### src/rtl/universal_shift_sequencer.sv
// Multi-mode shift register with a start/busy/done command handshake.
// LOAD and degenerate commands finish in one edge; shift ops run one step per edge.
module universal_shift_sequencer #(
  parameter int W  = 8,
  parameter int CW = $clog2(W) + 1
) (
  input  logic          clk_i,
  input  logic          rst_i,
  input  logic          start_i,
  input  logic [2:0]    op_i,
  input  logic [CW-1:0] count_i,
  input  logic [W-1:0]  load_data_i,
  input  logic          sin_r_i,
  input  logic          sin_l_i,
  output logic [W-1:0]  q_o,
  output logic          sout_r_o,
  output logic          sout_l_o,
  output logic          busy_o,
  output logic          done_o
);

  localparam logic [2:0]    OP_LOAD = 3'b000;
  localparam logic [2:0]    OP_SHR  = 3'b001;
  localparam logic [2:0]    OP_SHL  = 3'b010;
  localparam logic [2:0]    OP_ROR  = 3'b011;
  localparam logic [2:0]    OP_ROL  = 3'b100;
  localparam logic [2:0]    OP_ASR  = 3'b101;
  localparam logic [CW-1:0] REM_ONE = CW'(1);

  typedef enum logic {ST_IDLE = 1'b0, ST_SHIFT = 1'b1} state_t;

  state_t        state_q, state_d;
  logic [2:0]    op_q, op_d;
  logic [CW-1:0] rem_q, rem_d;
  logic [W-1:0]  data_q, data_d;
  logic          busy_q, busy_d;
  logic          done_q, done_d;
  logic          is_shift_s;

  function automatic logic [W-1:0] step_f(input logic [2:0] op, input logic [W-1:0] v,
                                          input logic sr, input logic sl);
    logic [W-1:0] r;
    case (op)
      OP_SHR:  r = {sr, v[W-1:1]};
      OP_SHL:  r = {v[W-2:0], sl};
      OP_ROR:  r = {v[0], v[W-1:1]};
      OP_ROL:  r = {v[W-2:0], v[W-1]};
      OP_ASR:  r = {v[W-1], v[W-1:1]};
      default: r = v;
    endcase
    return r;
  endfunction

  assign is_shift_s = (op_i >= OP_SHR) && (op_i <= OP_ASR);

  always_ff @(posedge clk_i) begin
    if (rst_i) begin
      state_q <= ST_IDLE;
      op_q    <= 3'b000;
      rem_q   <= '0;
      data_q  <= '0;
      busy_q  <= 1'b0;
      done_q  <= 1'b0;
    end else begin
      state_q <= state_d;
      op_q    <= op_d;
      rem_q   <= rem_d;
      data_q  <= data_d;
      busy_q  <= busy_d;
      done_q  <= done_d;
    end
  end

  always_comb begin
    state_d = state_q;
    case (state_q)
      ST_IDLE: begin
        if (start_i && is_shift_s && (count_i != '0)) state_d = ST_SHIFT;
        else                                          state_d = ST_IDLE;
      end
      ST_SHIFT: begin
        if (rem_q == REM_ONE) state_d = ST_IDLE;
        else                  state_d = ST_SHIFT;
      end
      default: state_d = ST_IDLE;
    endcase
  end

  // Reserved ops and zero-count shifts complete immediately with q untouched.
  always_comb begin
    op_d   = op_q;
    rem_d  = rem_q;
    data_d = data_q;
    busy_d = 1'b0;
    done_d = 1'b0;
    case (state_q)
      ST_IDLE: begin
        if (start_i) begin
          if (op_i == OP_LOAD) begin
            data_d = load_data_i;
            done_d = 1'b1;
          end else if (is_shift_s && (count_i != '0)) begin
            op_d   = op_i;
            rem_d  = count_i;
            busy_d = 1'b1;
          end else begin
            done_d = 1'b1;
          end
        end else begin
          done_d = 1'b0;
        end
      end
      ST_SHIFT: begin
        data_d = step_f(op_q, data_q, sin_r_i, sin_l_i);
        rem_d  = rem_q - REM_ONE;
        if (rem_q == REM_ONE) begin
          done_d = 1'b1;
          busy_d = 1'b0;
        end else begin
          done_d = 1'b0;
          busy_d = 1'b1;
        end
      end
      default: begin
        busy_d = 1'b0;
        done_d = 1'b0;
      end
    endcase
  end

  assign q_o      = data_q;
  assign sout_r_o = data_q[0];
  assign sout_l_o = data_q[W-1];
  assign busy_o   = busy_q;
  assign done_o   = done_q;

endmodule

### config.mk
export PLATFORM = ihp-sg13g2
export DESIGN_NAME = universal_shift_sequencer
export DESIGN_NICKNAME = d
export VERILOG_FILES = /design/src/rtl/universal_shift_sequencer.sv
export SDC_FILE = /design/constraint.sdc
export NUM_CORES = 1
export LEC_CHECK = 0
export BUFFER_PORTS_ARGS = -buffer_cell sg13g2_buf_1
export CORE_MARGIN = 20
export CORE_UTILIZATION = 50
export DETAILED_ROUTE_END_ITERATION = 8
export PLACE_DENSITY = 0.82
export SLEW_MARGIN = 20
export SYNTH_ARGS = -nofsm -noshare
export SYNTH_HDL_FRONTEND = slang
export SYNTH_SLANG_ARGS = --single-unit
### constraint.sdc
create_clock -name clk_i -period 2.43 [get_ports clk_i]
set_clock_uncertainty 0.2 [all_clocks]
set_input_delay 0.486 -clock clk_i [delete_from_list [all_inputs] [get_ports clk_i]]
set_output_delay 0.486 -clock clk_i [all_outputs]
set_load 0.1 [all_outputs]
==> impl_metrics.toml, run 1 <==
[synth]
synthCells = 151
synth-simple-area-share_pct = 35.7
synth_comb_area_leader = "simple AND/OR/NAND/NOR gates"
netlist.area_leader.share_pct = 37.0
ys_seq_area_share_pct = 37.0
syn_avg_cell_area_um2 = 14.9
synth_xor_area_share_pct = 3.23
ys_top_cells_by_area = "dfrbpq_1, o21ai_1, nand4_1"
synth_area_leader_cell = "dfrbpq_1"
synth_compound_area_share_pct = 13.7
muxShareOfSynthArea_pct = 0.807
synth_area_um2 = 2250
synth.distinct_cells = 32
ys_ff_latch = 17
yosys_warnings = 1

[layout]
finalCoreUtilization_pct = 59.9
area_growth_pct = 14.2
nets = 226
drive_above_1_share_pct = 4.35
diodes = 0

[routing]
routed_wl_um = 4590
dr_wl_metal3_um = 1810
drt-pass1-iter-count = 4
postRouteAntennaNets = 0
route.metal4.wl_um = 183
wl_per_cell_um = 22.2
viasPerCell = 5.94
drt-metal2-wl_um = 2600
drtIter0Drc = 117
drc = 0
vias = 1229

[placed_design]
io_buffers = 31
dpl.hpwl_um = 3750
gp_congestion = 0.505

[timing]
rsz0062_at_grt = "false"
maxSlewViolCount = 0
period_share_pct = 64.8
clock.fmax_ghz = 0.635
period_needed_ns = 1.57
tns_ns = 0
max_slew_margin_pct = 83.0
worstMarginPinSlew_ns = 0.426
setup_violations = 0
drv_fanout = 0
finalHoldViolations = 0

[critical_path]
cp_max_fo = 6
worstSetupStartpoint = "op_i[1]"
worst-path-buf-inv = 2
cp_cell_sequence = "buf_1, nor3_2, nand2_1, buf_1, a21o_1, o21ai_1"
crit_path_start_kind = "input pin"
crit_path_end_kind = "flop"
path_class = "in -> reg"
cpPeakStageDelay_ns = 0.21
worst_path_dominant_cell_family = "simple AND/OR/NAND/NOR gates"
cp.required_ns = 2.28
critical-path-slowest-cell = "nand2_1"
arrival_ns = 1.43
r2r_start = "op_q[2]"
crit_top_cell = "buf_1"

[clocking]
clk_pin_slew_ns = 0.05
cts_root_buffer = "buf_2"
ctsResizeCount = 0
cts_made_buffers = 5
clock_latency_ns = 0.19
ctsHoldBuffers = 0
cts_tree = "done"
postCtsSetupRepairBufs = 0
clkSinkCount = 17
ctsHtreeMaxLevel = 2
clockBufferDepth = 2

[global_route]
grt_pass1_vias = 1193
antenna_found_initial = 0
grtUsageTotal_pct = 5.88
grt-ovfl-total = 0
grt_pass1_wl_um = 7200
grt_max_degree = 9

[floorplan]
ios = 32
design.die.area_um2 = 11500
die_w_um = 107
rows = 17
core-area_um2 = 4290
die_h_um = 107
taps = 0
initial_core_util_pct = 52.4

[worst_hold_path]
hold_start = "q_o[5]"
hold_path_class = "reg -> reg"

[pwr]
vdd_drop_max_mv = 2.18
powerDensity_nw_per_um2 = 264
p_leak_nw = 113

[outcome]
status = "finished clean"

[flow_run]
maxCapViolCount = 0
## cells in the mapped netlist (all sizes together)
cell type and n:
nor3 4, or4 3, nor2 2, xnor2 2, nand3 11, mux2 1, o21ai 15, and4 1
a22oi 3, and2 2, xor2 3, a221oi 2, dfrbpq 17, a21o 3, nor2b 11, inv 4
buf 13, or2 8, a21oi 8, tiehi 1, nand2 9, or3 3, nor4 3, nand2b 7
nand3b 5, nand4 10
## stage by stage
step	hold WS, ns	instances	area [um^2]	setup slack [ns]	total power [W]
final	0.116	207	2570	0.855	0.000679
after global routing	0.132	207	2570	0.795	0.000707
after CTS	0.118	207	2570	0.879	0.000681
after detailed placement	0.102	199	2510	0.681	0.000572
after global placement	0.0978	199	2510	0.760	0.000567
after floorplan	0.0992	167	2360	0.856	0.000544
## layout by cell type, fill, tap and decap left out
cell type | netlist | layout
a21o_1 | 3 | 3
a21oi_1 | 8 | 8
a221oi_1 | 2 | 2
a22oi_1 | 3 | 3
and2_1 | 2 | 2
and4_1 | 1 | 1
buf_1 | 6 | 45
buf_2 | 4 | 5
dfrbpq_1 | 17 | 17
inv_1 | 4 | 7
mux2_1 | 1 | 1
nand2_1 | 9 | 9
nand2b_1 | 7 | 7
nand3_1 | 11 | 11
nand3b_1 | 5 | 5
nand4_1 | 10 | 10
nor2_1 | 2 | 2
nor2b_1 | 11 | 11
nor3_1 | 3 | 3
nor3_2 | 1 | 1
nor4_1 | 1 | 1
nor4_2 | 2 | 2
o21ai_1 | 15 | 15
or2_1 | 8 | 8
or3_1 | 2 | 2
or3_2 | 1 | 1
or4_1 | 3 | 3
tiehi | 1 | 17
xnor2_1 | 2 | 2
xor2_1 | 3 | 3
## path summary, 6_finish.rpt
| check | to | cells after the start | slack (ns) |
|---|---|---|---|
| setup reg to reg | q_o[1] | 6 | 0.92 |
| hold reg to reg | q_o[5] | 2 | 0.12 |
| setup / recovery | q_o[1] | 6 | 0.86 |
| hold / removal | q_o[5] | 2 | 0.12 |
## flip-flops by register name (all words and copies together) (netlist names)
name     flops
state_q      1
op_q         3
rem_q        4
done_o       1
q_o          8
## metal layers
metal | up-vias | global-route usage [%] | share of wire, %
Metal5 | - | 0 | 0
Metal3 | 36 | 8.36 | 39
Metal1 | 644 | - | -
Metal2 | 549 | 16.2 | 57
Metal4 | 0 | 0 | 4.0
## worst reg2reg max path: stages, from the launching register on
cell and delay [ns]:
dfrbpq_1 0.25, buf_1 0.16, or3_2 0.13, nand3_1 0.13, buf_1 0.16, a21o_1 0.21, o21ai_1 0.13
## area by class of cell
cell class                      instances  area [um^2]
Timing Repair Buffer                   45          327
Multi-Input combinational cell        116         1200
Clock buffer                            5         45.4
Clock inverter                          3         16.3
Fill cell                             252         1720
Inverter                                4         21.8
Tie cell                               17          123
Sequential cell                        17          833
## power breakdown
group | internal, W | switching [W] | total (W)
clock | 0.0000446 | 0.0000666 | 0.000111
sequential | 0.000402 | 0.0000126 | 0.000414
combinational | 0.0000518 | 0.000101 | 0.000153
## cell families after synthesis
kind of cell / count (synthesis)
AND/OR/NAND/NOR: 79
other: 1
XOR/XNOR: 5
buffers and inverters: 17
multiplexers: 1
AO/OA/AOI/OAI: 31
flip-flops: 17
No activity file was read; power rests on OpenSTA's default activity.
==> inputs of run 2 (changes only) <==
Settings changed: CORE_UTILIZATION 50 to 49, PLACE_DENSITY 0.82 to 0.84.
Clock period 2.43 ns to 1.4 ns, I/O delays scaled along.
==> run 2 against run 1 <==
- register-to-register slack got worse by 0.83 ns
- critical path depth decreased by 2
- clock power increased by 72%
- routed wire length increased by 0.65%
- final cell count unchanged
- largest cell class unchanged
- via count increased by 1.5%
- sequential power increased by 75%
- sequential cell count unchanged
- non-clock buffer count unchanged
- combinational power increased by 74%
==> impl_metrics.toml, run 2 (synthesis gave the netlist of run 1 again) <==
[timing]
clock.fmax_ghz = 0.762
rsz0062_at_grt = "false"
period_needed_ns = 1.31
max_slew_margin_pct = 90.8
setup_slack_ns = 0.0876
maxSlewViolCount = 0
setup_violations = 0
drv_fanout = 0
finalHoldViolations = 0
worstMarginPinSlew_ns = 0.232
period_share_pct = 93.7

[worst_hold_path]
hold_path_class = "in -> reg"
hold_start = "op_i[0]"
whs_endpoint = "op_q[0]"
whs_path_depth = 3

[clocking]
clock_latency_ns = 0.20
clockBufferDepth = 2
cts_made_buffers = 5
cts_tree = "done"
ctsHoldBuffers = 0
cts_root_buffer = "buf_2"
ctsHtreeMaxLevel = 2
clkSinkCount = 17
clk_pin_slew_ns = 0.05

[critical_path]
reg2reg_depth = 4
path_class = "reg -> reg"
cp_cell_sequence = "or3_2, nand3_1, a21o_2, o21ai_1"
cp_max_fo = 8
r2r_end = "q_o[3]"
cp.required_ns = 1.25
r2r_start = "op_q[1]"
ff2ff_setup_slack_ns = 0.09
worst_path_dominant_cell_family = "compound AO/OA/AOI/OAI gates"
cpPeakStageDelay_ns = 0.28
critical-path-slowest-cell = "dfrbpq_1"
crit_path_end_kind = "flop"
arrival_ns = 1.17
crit_path_start_kind = "flop"
worst-path-buf-inv = 0

[pwr]
p_int_w = 0.000870
p_leak_nw = 114
pwr-share-comb_pct = 22.5
p_switching_w = 0.000311
p_clk_share_pct = 16.2
sw_frac_of_total_pct = 26.3
vdd_drop_max_mv = 3.90
p_seq_share_pct = 61.3
powerDensity_nw_per_um2 = 455
p_total_w = 0.00118

[routing]
wl_per_cell_um = 22.3
drc = 0
viasPerCell = 6.03
postRouteAntennaNets = 0
drt-metal2-wl_um = 2660
drtIter0Drc = 132
top_layer_used = "Metal5"
route.metal4.wl_um = 149
vias = 1248
drt-pass1-iter-count = 4
dr_wl_metal3_um = 1800
routed_wl_um = 4620

[floorplan]
die_h_um = 108
die_w_um = 108
core-area_um2 = 4320
taps = 0
design.die.area_um2 = 11600
initial_core_util_pct = 52.1
rows = 17
ios = 32

[flow_run]
maxCapViolCount = 0

[global_route]
grt-ovfl-total = 0
antenna_found_initial = 0
grt_max_degree = 9
grt_pass1_vias = 1173
grtUsageTotal_pct = 5.82
grt_pass1_wl_um = 7290

[layout]
nets = 226
drive_above_1_share_pct = 11.6
diodes = 0
layout_common_cells = "buf_1, buf_2, tiehi"
finalCoreUtilization_pct = 60.1
area_growth_pct = 15.4
largest_reg_flops = 8
layout_commonest_cell = "buf_1"

[placed_design]
dp_slack_ns = -0.0107
dpl.hpwl_um = 3750
io_buffers = 31
gp_congestion = 0.503

[outcome]
status = "finished clean"
run 2: worst register-to-register path: stages, from the launching register on:
cell and delay, ns:
dfrbpq_1 0.28, or3_2 0.16, nand3_1 0.18, a21o_2 0.24
o21ai_1 0.13
run 2: power groups by stage:
stage	Combinational (W)	Clock (W)	Sequential (W)
4_1_cts	0.000263	0.000196	0.000724
2_1_floorplan	0.000165	0	0.000780
3_3_place_gp	0.000255	0	0.000733
3_5_place_dp	0.000262	0	0.000735
5_1_grt	0.000288	0.000216	0.000727
6_report	0.000266	0.000191	0.000724
run 2: area by class of cell:
| class | instances | area (um^2) |
|---|---|---|
| Clock buffer | 5 | 45.4 |
| Clock inverter | 3 | 16.3 |
| Fill cell | 256 | 1720 |
| Inverter | 4 | 21.8 |
| Multi-Input combinational cell | 116 | 1200 |
| Sequential cell | 17 | 835 |
| Tie cell | 17 | 123 |
| Timing Repair Buffer | 45 | 350 |
run 2: how the worst max path moves through the flow:
stage,from,end,cells past startpoint
finish,op_q[1],q_o[3],4
global placement,op_i[1],q_o[0],6
detailed placement,op_i[1],q_o[0],6
global route,op_q[1],q_o[3],4
CTS,op_q[1],q_o[3],4
floorplan,q_o[7],q_o[7],1
run 2: stage by stage:
| step | TNS [ns] | hold slack (ns) | instance area (um^2) | std cells |
|---|---|---|---|---|
| floorplan | 0 | 0.0992 | 2370 | 167 |
| global placement | 0 | 0.108 | 2530 | 199 |
| detailed placement | -0.0133 | 0.114 | 2530 | 199 |
| CTS | 0 | 0.0731 | 2590 | 207 |
| global route | 0 | 0.0722 | 2590 | 207 |
| finish | 0 | 0.0786 | 2590 | 207 |
run 2: layer usage:
layer	up-vias	global-route usage, %
Metal1	646	-
Metal2	552	16.2
Metal3	46	8.13
Metal4	4	0
Metal5	-	0
run 2: repair_timing:
item | in CTS | in global routing
endpoints found under the setup margin | 0 | 1
resized for setup | 0 | 1
setup buffers | 0 | 0
